<file path="src/rtl/gtech_oa_pipe.sv">
// gtech_oa_pipe: two-stage pipelined OR-AND / AND-OR reduction cell.
// G groups of K operands, each W bits wide, are reduced bit-wise into one
// W-bit result. MODE selects OA (0), OAI (1), AO (2) or AOI (3).
//
// Handshake: a transfer on either side happens at a rising CP when that
// side's valid and ready are both high. A valid may drop without a transfer.
// Ready never depends combinationally on the valid of the same side.
// IN_RDY depends combinationally on Z_RDY only, so a full pipeline can
// accept and drain on the same edge.
module gtech_oa_pipe #(
  parameter int W = 8,
  parameter int G = 2,
  parameter int K = 2
) (
  input  logic             CP,
  input  logic             CD,
  input  logic [G*K*W-1:0] IN,
  input  logic [1:0]       MODE,
  input  logic             IN_VLD,
  output logic             IN_RDY,
  output logic [W-1:0]     Z,
  output logic             Z_VLD,
  input  logic             Z_RDY
);

  logic                s2_adv;
  logic                s1_adv;
  logic [G-1:0][W-1:0] grp_or;
  logic [G-1:0][W-1:0] grp_and;
  logic [G-1:0][W-1:0] s1_term_d;
  logic [G-1:0][W-1:0] s1_term_q;
  logic [1:0]          s1_mode_d;
  logic [1:0]          s1_mode_q;
  logic                s1_vld_d;
  logic                s1_vld_q;
  logic [W-1:0]        outer_or;
  logic [W-1:0]        outer_and;
  logic [W-1:0]        z_res;
  logic [W-1:0]        z_d;
  logic [W-1:0]        z_q;
  logic                z_vld_d;
  logic                z_vld_q;

  // Stage advance: stage 2 moves when empty or drained; stage 1 moves when
  // empty or when stage 2 makes room behind it.
  always_comb begin
    s2_adv = !z_vld_q || Z_RDY;
    s1_adv = !s1_vld_q || s2_adv;
  end

  assign IN_RDY = s1_adv;
  assign Z      = z_q;
  assign Z_VLD  = z_vld_q;

  // Inner terms of every group: both OR and AND are formed, MODE[1] picks.
  always_comb begin
    grp_or  = '0;
    grp_and = '1;
    for (int g = 0; g < G; g++) begin
      for (int k = 0; k < K; k++) begin
        grp_or[g]  = grp_or[g]  | IN[(g*K+k)*W +: W];
        grp_and[g] = grp_and[g] & IN[(g*K+k)*W +: W];
      end
    end
  end

  // Outer reduction of the registered terms, then optional inversion.
  always_comb begin
    outer_or  = '0;
    outer_and = '1;
    for (int g = 0; g < G; g++) begin
      outer_or  = outer_or  | s1_term_q[g];
      outer_and = outer_and & s1_term_q[g];
    end
    z_res = (s1_mode_q[1] ? outer_or : outer_and) ^ {W{s1_mode_q[0]}};
  end

  // Stage 1 next state: valid follows IN_VLD on advance, data only on transfer.
  always_comb begin
    s1_vld_d  = s1_vld_q;
    s1_term_d = s1_term_q;
    s1_mode_d = s1_mode_q;
    if (s1_adv) begin
      s1_vld_d = IN_VLD;
      if (IN_VLD) begin
        s1_term_d = MODE[1] ? grp_and : grp_or;
        s1_mode_d = MODE;
      end
    end
  end

  // Stage 2 next state: Z keeps its last value when the valid falls.
  always_comb begin
    z_vld_d = z_vld_q;
    z_d     = z_q;
    if (s2_adv) begin
      z_vld_d = s1_vld_q;
      if (s1_vld_q) begin
        z_d = z_res;
      end
    end
  end

  // Pipeline registers; reset discards everything in flight.
  always_ff @(posedge CP or negedge CD) begin
    if (!CD) begin
      s1_vld_q  <= 1'b0;
      s1_term_q <= '0;
      s1_mode_q <= 2'b00;
      z_vld_q   <= 1'b0;
      z_q       <= '0;
    end else begin
      s1_vld_q  <= s1_vld_d;
      s1_term_q <= s1_term_d;
      s1_mode_q <= s1_mode_d;
      z_vld_q   <= z_vld_d;
      z_q       <= z_d;
    end
  end

endmodule

</file>
<file path="config.mk">
export PLATFORM = ihp-sg13g2
export DESIGN_NAME = gtech_oa_pipe
export DESIGN_NICKNAME = d
export VERILOG_FILES = /design/src/rtl/gtech_oa_pipe.sv
export SDC_FILE = /design/constraint.sdc
export NUM_CORES = 1
export LEC_CHECK = 0
export BUFFER_PORTS_ARGS = -buffer_cell sg13g2_buf_2
export CAP_MARGIN = 40
export CORE_MARGIN = 20
export CORE_UTILIZATION = 52
export DETAILED_ROUTE_END_ITERATION = 10
export GPL_ROUTABILITY_DRIVEN = 0
export PLACE_DENSITY = 0.81
export SETUP_SLACK_MARGIN = 0.15
export SLEW_MARGIN = 20
export SYNTH_ARGS = -nofsm -noshare
export SYNTH_HDL_FRONTEND = slang
export SYNTH_SLANG_ARGS = --single-unit
</file>
<file path="constraint.sdc">
create_clock -name CP -period 1 [get_ports CP]
set_input_delay 0.05 -clock CP [delete_from_list [all_inputs] [get_ports CP]]
set_output_delay 0.05 -clock CP [all_outputs]
set_load 0.1 [all_outputs]
</file>
# Yosys cells after proc, flatten, opt, wreduce, memory -nomap -nowiden
# Index checks and enable logic that the tools add are counted.
# word_totals
n_memories	0
reg_bits	28
word_cells	21
output_inout_bits	10
ramBits	0
latch_bits	0
rom_bits	0
inputBits	38
# op_classes
addsub	0
n_eq_ne	0
n_shift	0
n_mul	0
bitwise_logic	7
n_mux	2
magnitude_cmp	0
n_div	0
n_reduce_logical	6
# ops
cell	count
$and A8 B8 Y8	3
$or A8 B8 Y8	3
$mux W16	1
$mux W8	1
$xor A8 B8 Y8	1
$reduce_and A2 Y1	2
$logic_not A1 Y1	2
$logic_or A1 B1 Y1	2

# Longest topological paths before layout
# Gate-level depths: netlist of the first run.
# depth
ltp_word	4
ltp_mapped	5
ltp_nobuf	4

# Least setup slack after synthesis of the first run
# Ideal clock, no wire load.
# synth_timing
path_kind	register to register
start	register z_vld_q, in the netlist Z_VLD
end	register s1_term_q[0] (netlist bit)
path_stages_with_launch	6
arrival_ns	1.881
synth_period_minus_slack_ns	2.007
setup_time_ns	0.127
setup_slack_ns	-1.007
required_ns	0.873
path_buffers	1
cell_sequence	dfrbpq_1 > nand3b_1 > nand2_2 > buf_8 > nand2_1 > o21ai_1
# synth_via
elab_chain_cells	4
# synth_lines
item	line_no	source
start, declared	42	logic z_vld_q;
start signal, assigned	116	z_vld_q <= z_vld_d;
$logic_not A1 Y1	47	s2_adv = !z_vld_q || Z_RDY;
$logic_or A1 B1 Y1	47	
$logic_or A1 B1 Y1	48	s1_adv = !s1_vld_q || s2_adv;
named net IN_RDY	20	output logic IN_RDY,
$reduce_and A2 Y1 (no source line)	n/a	
end signal, assigned	114	s1_term_q <= s1_term_d;
end, declared	31	logic [G-1:0][W-1:0] s1_term_q;
# The timed path passes the listed nets, and every way through them passes these cells.
# A chain may end at the register's enable or synchronous reset.

# Worst setup path in the final report of the first run
# layout_timing
start	register z_vld_q, in the netlist Z_VLD
end	output IN_RDY
# layout_via
elab_chain_cells	3
# layout_lines
item	line_no
$logic_not A1 Y1	47
$logic_or A1 B1 Y1	47
$logic_or A1 B1 Y1	48
end, declared	20
# No other way between the ends.

==> results of run 1 <==
==> sequential cells by signal (all words and copies together) (netlist names) <==
register	flops
s1_vld_q	1
s1_term_q	16
Z_VLD	1
s1_mode_q	2
Z	8
==> per-layer routing <==
metal,part of all wire,vias up,routed length [um]
Metal5,0,-,0
Metal4,0.014,0,69
Metal3,0.41,16,2050
Metal2,0.58,554,2930
Metal1,-,708,-
==> cells by family after synthesis <==
family          Yosys count  synth area share
mux                       2            0.0144
simple gates             62             0.182
xor+xnor                  8            0.0438
flops                    28             0.518
compound gates           56             0.203
buf+inv                   7            0.0390
==> power by group through the flow <==
stage	sequential (mW)	combinational (mW)	clock (mW)
after floorplan	2.24	0.305	0
after global placement	1.88	0.872	0
after detailed placement	1.89	0.895	0
after CTS	1.88	0.901	0.452
after global routing	1.89	0.965	0.485
final	1.87	0.911	0.437
==> critical path, cell delays in order, from the launching register on <==
cell	delay, ns
dfrbpq_2	0.20
nand3b_1	0.16
buf_2	0.24
==> cells in the final DEF, fill, tap and decap left out <==
cell type / n
buf_8: 3
xor2_1: 8
nand2b_1: 4
a21o_1: 8
nand3b_1: 1
nand2_2: 16
buf_4: 5
buf_1: 18
nor2b_1: 1
nand2_1: 40
o21ai_1: 48
mux2_1: 1
buf_2: 51
dfrbpq_1: 25
mux2_2: 1
dfrbpq_2: 3
==> cell type report <==
class                   count  share of cell area
flip-flops and latches     28               0.414
clock buffers               8              0.0284
repair buffers             69               0.193
multi-input cells         128               0.365
==> stage by stage <==
stage | util | hold WS (ns) | setup WS (ns)
floorplan | - | 0.147 | -0.761
detailed placement | 0.655 | 0.232 | 0.111
finish | 0.688 | 0.0360 | 0.166
global placement | 0.655 | 0.230 | 0.149
global route | 0.688 | 0.0215 | 0.125
CTS | 0.678 | 0.0287 | 0.156
==> final timing paths <==
check	start	to	slack [ns]	depth (start not counted)
min	IN_VLD	s1_vld_q	0.04	2
max in group asynchronous	CD	s1_term_q[4]	0.62	2
min in group asynchronous	CD	s1_term_q[7]	0.08	1
min reg2reg	Z[5]	Z[5]	0.29	2
max reg2reg	Z_VLD	s1_term_q[8]	0.17	6
max	Z_VLD	IN_RDY	0.17	2
==> repair_timing <==
item,in CTS,in global routing
setup buffers,1,7
endpoints found under the hold margin,0,0
pin swaps,2,2
hold buffers,0,0
resized for setup,3,0
endpoints found under the setup margin,17,20
==> impl_metrics.ini, run 1 <==
[sta]
slew_violations = 0
slew_headroom = 0.912
rsz0062_at_grt = true
clock_skew_ns = 0.00547
setup_tns_ns = 0
drv_fanout = 0
post-route-period-util = 0.834
period_minus_slack_ns = 0.834
worst_pin_slew_ns = 0.220
finalHoldViolCount = 0
setup_violations = 0
fmax_mhz = 1200

[detailed_routing]
drt-initial-drc-count = 56
ant_nets = 0
drc = 0
post_drt_wl_per_cell_um = 21.7
avgViaCountPerCell = 5.48
wirelength_um = 5050
num_vias = 1278
first_pass_iters = 4

[synthesis]
synth_fp_nets = 201
yosysTopAreaCell = dfrbpq_1
yosysWarnings = 1
synth.most_common_cell = nand2_1
ys_seq_area_frac = 0.518
synth.lib_cells_used.distinct = 14
synthTopCellsByCount = 51 x nand2_1, 48 x o21ai_1, 28 x dfrbpq_1
synth-seq-cells = 28
synthCells = 163
ys.flop_type = dfrbpq_1
synthTopCellsByArea = dfrbpq_1 52%, o21ai_1 16%, nand2_1 14%
synth_area_mm2 = 0.00265
syn_avg_cell_area_um2 = 16.3
synth_top_area_frac = 0.518

[power]
p_total_mw = 3.22
ir_drop_uv = 6860
clkPwrFrac = 0.136
pwr_density_cell_mw_per_mm2 = 968
p_seq_frac = 0.582
switching_share = 0.293
intPower_mw = 2.28
leakage_nw = 114
p_sw_uw = 945
pwr-share-comb = 0.283

[worst_setup_path]
crit_type = reg2out
critical_path.max_fanout = 3
worstPathArrival_ns = 0.78
crit_required_ns = 0.95
crit_path_end_kind = primary output
start_kind = flip-flop

[grt]
grt_start_max_net_pins = 9
grtUsageTotal = 0.0572
use_metal2 = 0.153
grt_pass1_vias = 1308
use_metal3 = 0.0853
grt_pass1_wl_um = 7860
grt.busiest_layer = Metal2
antenna_found_initial = 0
grtUsagemetal4 = 0
overflow = 0

[cts]
numCtsBuffers = 5
clkSinkCount = 28
htreeDepth = 2
cts-root-buf = buf_4
cts_tree = done
insertion_delay_ns = 0.19
path_clk_slew_ns = 0.05
cts_max_path_buffers = 2

[placed_design]
placed_cell_area_mm2 = 0.00317
place_inst = 217
place_hpwl_um = 4210
portBuffers = 47

[die]
tap_cells = 0
core_mm2 = 0.00483
die-area_mm2 = 0.0124
pin_count = 48
initial_core_util = 0.548
std_cell_rows = 18
die_w_um = 111
fp.dieH_um = 111

[cells_and_area]
multi_input_area_mm2 = 0.00121
fin_area_mm2 = 0.00333
drive_gt1_frac = 0.339
seq_area_mm2 = 0.00138
synthToLayoutAreaGrowth_pct = 25.6
num_antenna_cells = 0
instances_no_fill = 233
num-fill-cells = 249
layout.nets = 270

[status]
outcome = finished clean

[flow_run]
cap_viol_max_count = 0

[hold_path]
hp-class = in2reg
No activity file was read; power rests on OpenSTA's default activity.
==> run 2, diff against run 1 <==
--- a/config.mk
+++ b/config.mk
@@ -5,10 +5,11 @@
 export SDC_FILE = /design/constraint.sdc
 export NUM_CORES = 1
 export LEC_CHECK = 0
+export ABC_AREA = 1
 export BUFFER_PORTS_ARGS = -buffer_cell sg13g2_buf_2
 export CAP_MARGIN = 40
 export CORE_MARGIN = 20
-export CORE_UTILIZATION = 52
+export CORE_UTILIZATION = 53
 export DETAILED_ROUTE_END_ITERATION = 10
 export GPL_ROUTABILITY_DRIVEN = 0
 export PLACE_DENSITY = 0.81
==> constraint.sdc (replaced) <==
create_clock -name CP -period 0.8 [get_ports CP]
set_input_delay 0.04 -clock CP [delete_from_list [all_inputs] [get_ports CP]]
set_output_delay 0.04 -clock CP [all_outputs]
set_load 0.1 [all_outputs]
==> run 2 against run 1 <==
Compared with the run above: die area grew 5.3%; worst setup slack lost 0.16 ns; synthesized cell count grew 34%; register-to-register slack lost 0.16 ns; non-clock buffer count grew 3; power grew 39%; via count grew 18%; sequential power grew 27%; cell area grew 15%; first-iteration DRC count grew 84%; critical path type is now reg2reg.
==> impl_metrics.ini, run 2 <==
[worst_setup_path]
path_cells = nand3_1 > nand2_2 > inv_4 > buf_8 > o21ai_1
setup.worst_path.start = s1_vld_q
worstSetupPathDepth = 5
slowest_delay_ns = 0.20
cp_num_buf_inv = 2
cp_slowest_cell = dfrbpq_2
crit_path_end_kind = flip-flop
crit_required_ns = 0.86
crit_type = reg2reg
r2r_cells = 5
critical_path.max_fanout = 8
critPathTopFamily = flip-flops
reg2reg_from = s1_vld_q
worstPathArrival_ns = 0.85
start_kind = flip-flop

[cells_and_area]
mostFrequentLayoutCells = 58 x nand2_1, 43 x buf_2, 33 x inv_1
num-fill-cells = 243
top_register = s1_term_q
synthToLayoutAreaGrowth_pct = 30.7
drive_gt1_frac = 0.318
num_antenna_cells = 0
fin_area_mm2 = 0.00382
largest_reg_flops = 16
final_common_cell = nand2_1
layout.nets = 329

[power]
p_seq_frac = 0.530
p_total_mw = 4.48
switching_share = 0.308
p_sw_mw = 1.38
clkPwrFrac = 0.127
pwr-share-comb = 0.343
intPower_mw = 3.10
ir_drop_uv = 10400
leakage_nw = 102
pwr_density_cell_mw_per_mm2 = 1170

[die]
pin_count = 48
initial_core_util = 0.581
die_w_um = 114
core_mm2 = 0.00503
die-area_mm2 = 0.0131
tap_cells = 0
fp.dieH_um = 114
std_cell_rows = 18

[detailed_routing]
post_drt_wl_per_cell_um = 19.0
wirelength_um = 5560
avgViaCountPerCell = 5.18
drt-initial-drc-count = 103
ant_nets = 0
num_vias = 1514
first_pass_iters = 4
drc = 0

[sta]
rsz0062_at_grt = true
worst_pin_slew_ns = 0.159
drv_fanout = 0
slew_violations = 0
slew_headroom = 0.937
period_minus_slack_ns = 0.790
fmax_mhz = 1270
post-route-period-util = 0.987
finalHoldViolCount = 0
final.setup.worst_slack_ns = 0.0102
setup_violations = 0
clock_skew_ns = 0.00979

[synthesis]
synth_fp_nets = 257
synthCells = 219
synth-seq-cells = 28
synth_top_area_frac = 0.469
synthTopCellsByArea = dfrbpq_1 47%, nand2_1 18%, a21oi_1 10%
yosysTopAreaCell = dfrbpq_1
synth.most_common_cell = nand2_1
synthTopCellsByCount = 71 x nand2_1, 36 x inv_1, 33 x a21oi_1
syn_avg_cell_area_um2 = 13.3
ys_seq_area_frac = 0.469
synth.lib_cells_used.distinct = 16
yosysWarnings = 1
synth_area_mm2 = 0.00292
ys.flop_type = dfrbpq_1

[hold_path]
hold_start = MODE[0]
hp-class = in2reg
hold_depth = 3

[grt]
antenna_found_initial = 0
grtUsageTotal = 0.0629
grt_pass1_vias = 1547
grt_pass1_wl_um = 8850
grt_start_max_net_pins = 9
overflow = 0

[cts]
insertion_delay_ns = 0.20
htreeDepth = 2
clkSinkCount = 28
cts_tree = done
path_clk_slew_ns = 0.06
cts-root-buf = buf_4
cts_max_path_buffers = 2
numCtsBuffers = 5
holdBufCountCts = 0

[status]
outcome = finished clean

[placed_design]
pre_cts_ws_ns = 0.0190
placed_cell_area_mm2 = 0.00342
place_hpwl_um = 4310
portBuffers = 47

[flow_run]
cap_viol_max_count = 0
## run 2: changes by cell type in the layout (fill, tap and decap cells not counted), moves of 7 or more
cell | previous run | this run
nand3_1 | 0 | 17
inv_1 | 0 | 33
o21ai_1 | 48 | 17
buf_8 | 3 | 15
a21oi_1 | 0 | 32
xor2_1 | 8 | 0
a21o_1 | 8 | 1
buf_2 | 51 | 43
nand2_1 | 40 | 58
## run 2: worst register-to-register path, delay by kind of cell (launching register included)
family                 cells  stage delay [ns]
AOI/OAI and AO/OA          1             0.11
DFF                        1             0.20
buffers and inverters      2             0.15
and+or+nand+nor            2             0.19
## run 2: cell type report
type / count / area [um2] / share of cell area
Clock buffer: 8 / 94.3 / 0.0247
Inverter: 39 / 234 / 0.0613
Multi-Input combinational cell: 145 / 1260 / 0.329
Timing Repair Buffer: 72 / 860 / 0.225
Sequential cell: 28 / 1380 / 0.360
## run 2: per-stage QoR
step / TNS, ns / util / cells / hold WS [ns]
2_1_floorplan: -17.07 / - / 219 / 0.137
3_3_place_gp: 0 / 0.679 / 277 / 0.225
3_5_place_dp: 0 / 0.679 / 277 / 0.224
4_1_cts: 0 / 0.741 / 290 / 0.00115
5_1_grt: -0.387 / 0.760 / 292 / 0.00561
6_report: 0 / 0.760 / 292 / 0.0125
## run 2: worst paths after layout
| check | end | slack (ns) |
|---|---|---|
| max reg2reg | s1_term_q[8] | 0.01 |
| max in group asynchronous | s1_term_q[6] | 0.52 |
| min in group asynchronous | s1_term_q[8] | 0.08 |
| min | s1_mode_q[0] | 0.01 |
| max | s1_term_q[8] | 0.01 |
| min reg2reg | Z[2] | 0.30 |
## run 2: metal layers
| layer | up-vias | GRT usage | wire length (um) | part of all wire |
|---|---|---|---|---|
| Metal1 | 860 | - | - | - |
| Metal2 | 639 | 0.154 | 2810 | 0.51 |
| Metal3 | 15 | 0.104 | 2690 | 0.48 |
| Metal4 | 0 | 0 | 52 | 0.0094 |
| Metal5 | - | 0 | 0 | 0 |
## run 2: cells by family (layout without fill, tap and decap cells)
group	after synthesis	count (layout)	synth area share
compound gates	52	52	0.164
buf+inv	46	119	0.120
flops	28	28	0.469
simple gates	93	93	0.246
## run 2: power by group through the flow
stage	logic [mW]	registers, mW	clock network [mW]
after floorplan	0.477	2.86	0
after global placement	1.25	2.36	0
final	1.54	2.37	0.569
after detailed placement	1.27	2.37	0
after global routing	1.64	2.39	0.633
after CTS	1.42	2.35	0.578
## run 2: repair_timing
action                     in CTS  in global routing
pin swaps                      19                  2
setup endpoints to repair      36                 35
setup buffers                   5                  2
hold endpoints to repair        0                  0
resized for setup              30                 11
==> run 3, diff against run 2 <==
--- a/config.mk
+++ b/config.mk
@@ -9,10 +9,10 @@
 export BUFFER_PORTS_ARGS = -buffer_cell sg13g2_buf_2
 export CAP_MARGIN = 40
 export CORE_MARGIN = 20
-export CORE_UTILIZATION = 53
+export CORE_UTILIZATION = 50
 export DETAILED_ROUTE_END_ITERATION = 10
 export GPL_ROUTABILITY_DRIVEN = 0
-export PLACE_DENSITY = 0.81
+export PLACE_DENSITY = 0.77
 export SETUP_SLACK_MARGIN = 0.15
 export SLEW_MARGIN = 20
 export SYNTH_ARGS = -nofsm -noshare
==> constraint.sdc (replaced) <==
create_clock -name CP -period 0.8 [get_ports CP]
set_input_delay 0 -clock CP [delete_from_list [all_inputs] [get_ports CP]]
set_output_delay 0 -clock CP [all_outputs]
set_load 0.1 [all_outputs]
==> run 3 against run 2 <==
Compared with the run above: critical path depth unchanged; clock skew decreased by 0.0067 ns; clock power decreased by 4.2%; worst hold slack improved by 0.018 ns; sequential power about the same; sequential cell count unchanged; register-to-register slack about the same.
==> impl_metrics.ini, run 3 (synthesis results as in run 2) <==
[power]
clkPwrFrac = 0.127
p_sw_mw = 1.32
ir_drop_uv = 35400
leakage_nw = 130
switching_share = 0.307
pwr-share-comb = 0.324
pwr_density_cell_mw_per_mm2 = 1160
p_seq_frac = 0.549
intPower_mw = 2.97

[sta]
final.setup.worst_slack_ns = 0.00430
drv_fanout = 0
hold_slack_ns = 0.0303
finalHoldViolCount = 0
period_minus_slack_ns = 0.796
slew_headroom = 0.914
slew_violations = 0
setup_tns_ns = 0
post-route-period-util = 0.995
worst_pin_slew_ns = 0.215
setup_violations = 0
fmax_mhz = 1260
clock_skew_ns = 0.00306
rsz0062_at_grt = true

[die]
std_cell_rows = 19
pin_count = 48
fp.dieH_um = 116
tap_cells = 0
initial_core_util = 0.537
die_w_um = 116
core_mm2 = 0.00545
die-area_mm2 = 0.0136

[worst_setup_path]
worstPathArrival_ns = 0.85
cp_slowest_cell = dfrbpq_2
slowest_delay_ns = 0.20
crit_type = reg2reg
cp_num_buf_inv = 2
reg2reg_slack_ns = 0.004
critPathTopFamily = simple AND/OR/NAND/NOR gates
critical_path.max_fanout = 7
crit_path_end_kind = flip-flop
start_kind = flip-flop
path_cells = nand3_1 > nand2_2 > inv_4 > buf_2 > o21ai_1
crit_required_ns = 0.86

[cts]
cts-root-buf = buf_4
clkSinkCount = 28
cts_max_path_buffers = 2
htreeDepth = 2
insertion_delay_ns = 0.19
cts_tree = done
numCtsBuffers = 5
path_clk_slew_ns = 0.05

[cells_and_area]
final_common_cell = nand2_1
largest_reg_flops = 16
num_antenna_cells = 0
synthToLayoutAreaGrowth_pct = 26.9
mostFrequentLayoutCells = 61 x nand2_1, 51 x buf_2, 33 x a21oi_1
num-fill-cells = 285
fin_area_mm2 = 0.00371
instances_no_fill = 295
top_register = s1_term_q
layout.nets = 332
drive_gt1_frac = 0.315

[grt]
overflow = 0
grt_pass1_vias = 1515
grtUsageTotal = 0.0547
antenna_found_initial = 0
grt_pass1_wl_um = 8450
grt_start_max_net_pins = 9

[detailed_routing]
avgViaCountPerCell = 5.03
wirelength_um = 5230
ant_nets = 0
drt-initial-drc-count = 29
drc = 0
first_pass_iters = 4
post_drt_wl_per_cell_um = 17.7
num_vias = 1485

[placed_design]
placed_cell_area_mm2 = 0.00342
place_hpwl_um = 4140
portBuffers = 47
place_inst = 279
pre_cts_ws_ns = 0.0439

[status]
outcome = finished clean

[flow_run]
cap_viol_max_count = 0

[hold_path]
hp-class = in2async
==> run 3: changes by cell type in the layout (fill, tap and decap cells not counted), sizes merged <==
cell / delta
buf: +2
dlygate4sd3: +1
==> run 3: through the flow <==
step | power [mW] | utilization
after global routing | 4.49 | 0.681
after CTS | 4.24 | 0.670
after global placement | 3.61 | 0.628
after floorplan | 3.34 | -
final | 4.29 | 0.681
after detailed placement | 3.63 | 0.628
==> run 3: final cells by class <==
cell class,count,area (um2),share of cell area
Timing Repair Buffer,75,753,0.203
Inverter,39,249,0.0670
Clock buffer,8,94.3,0.0254
Sequential cell,28,1380,0.371
Multi-Input combinational cell,145,1240,0.333
==> run 3: final timing paths <==
path | startpoint | end | cells after the start
worst max-delay path | Z_VLD | s1_term_q[12] | 5
worst min-delay path | CD | Z_VLD | 1
worst max register to register | Z_VLD | s1_term_q[12] | 5
worst min register to register | Z[5] | Z[5] | 2
max in group asynchronous | CD | s1_term_q[4] | 2
min in group CP | Z_RDY | Z_VLD | 3
==> run 3: power groups by stage <==
stage | combinational [mW] | clock (mW) | sequential, mW
2_1_floorplan | 0.477 | 0 | 2.86
3_3_place_gp | 1.25 | 0 | 2.36
3_5_place_dp | 1.27 | 0 | 2.37
4_1_cts | 1.33 | 0.559 | 2.35
5_1_grt | 1.50 | 0.610 | 2.38
6_report | 1.39 | 0.545 | 2.36
==> run 3: metal layers <==
layer | track usage | routed length [um] | part of all wire | vias to the layer above
Metal5 | 0 | 0 | 0 | -
Metal4 | 0 | 90 | 0.017 | 0
Metal2 | 0.126 | 2610 | 0.50 | 607
Metal1 | - | - | - | 863
Metal3 | 0.0957 | 2530 | 0.48 | 15
==> run 3: repair_timing <==
item	in CTS	in global routing
setup buffers	4	3
setup endpoints to repair	28	35
endpoints found under the hold margin	1	0
hold buffers	1	0
resized for setup	21	9
pin swaps	11	4
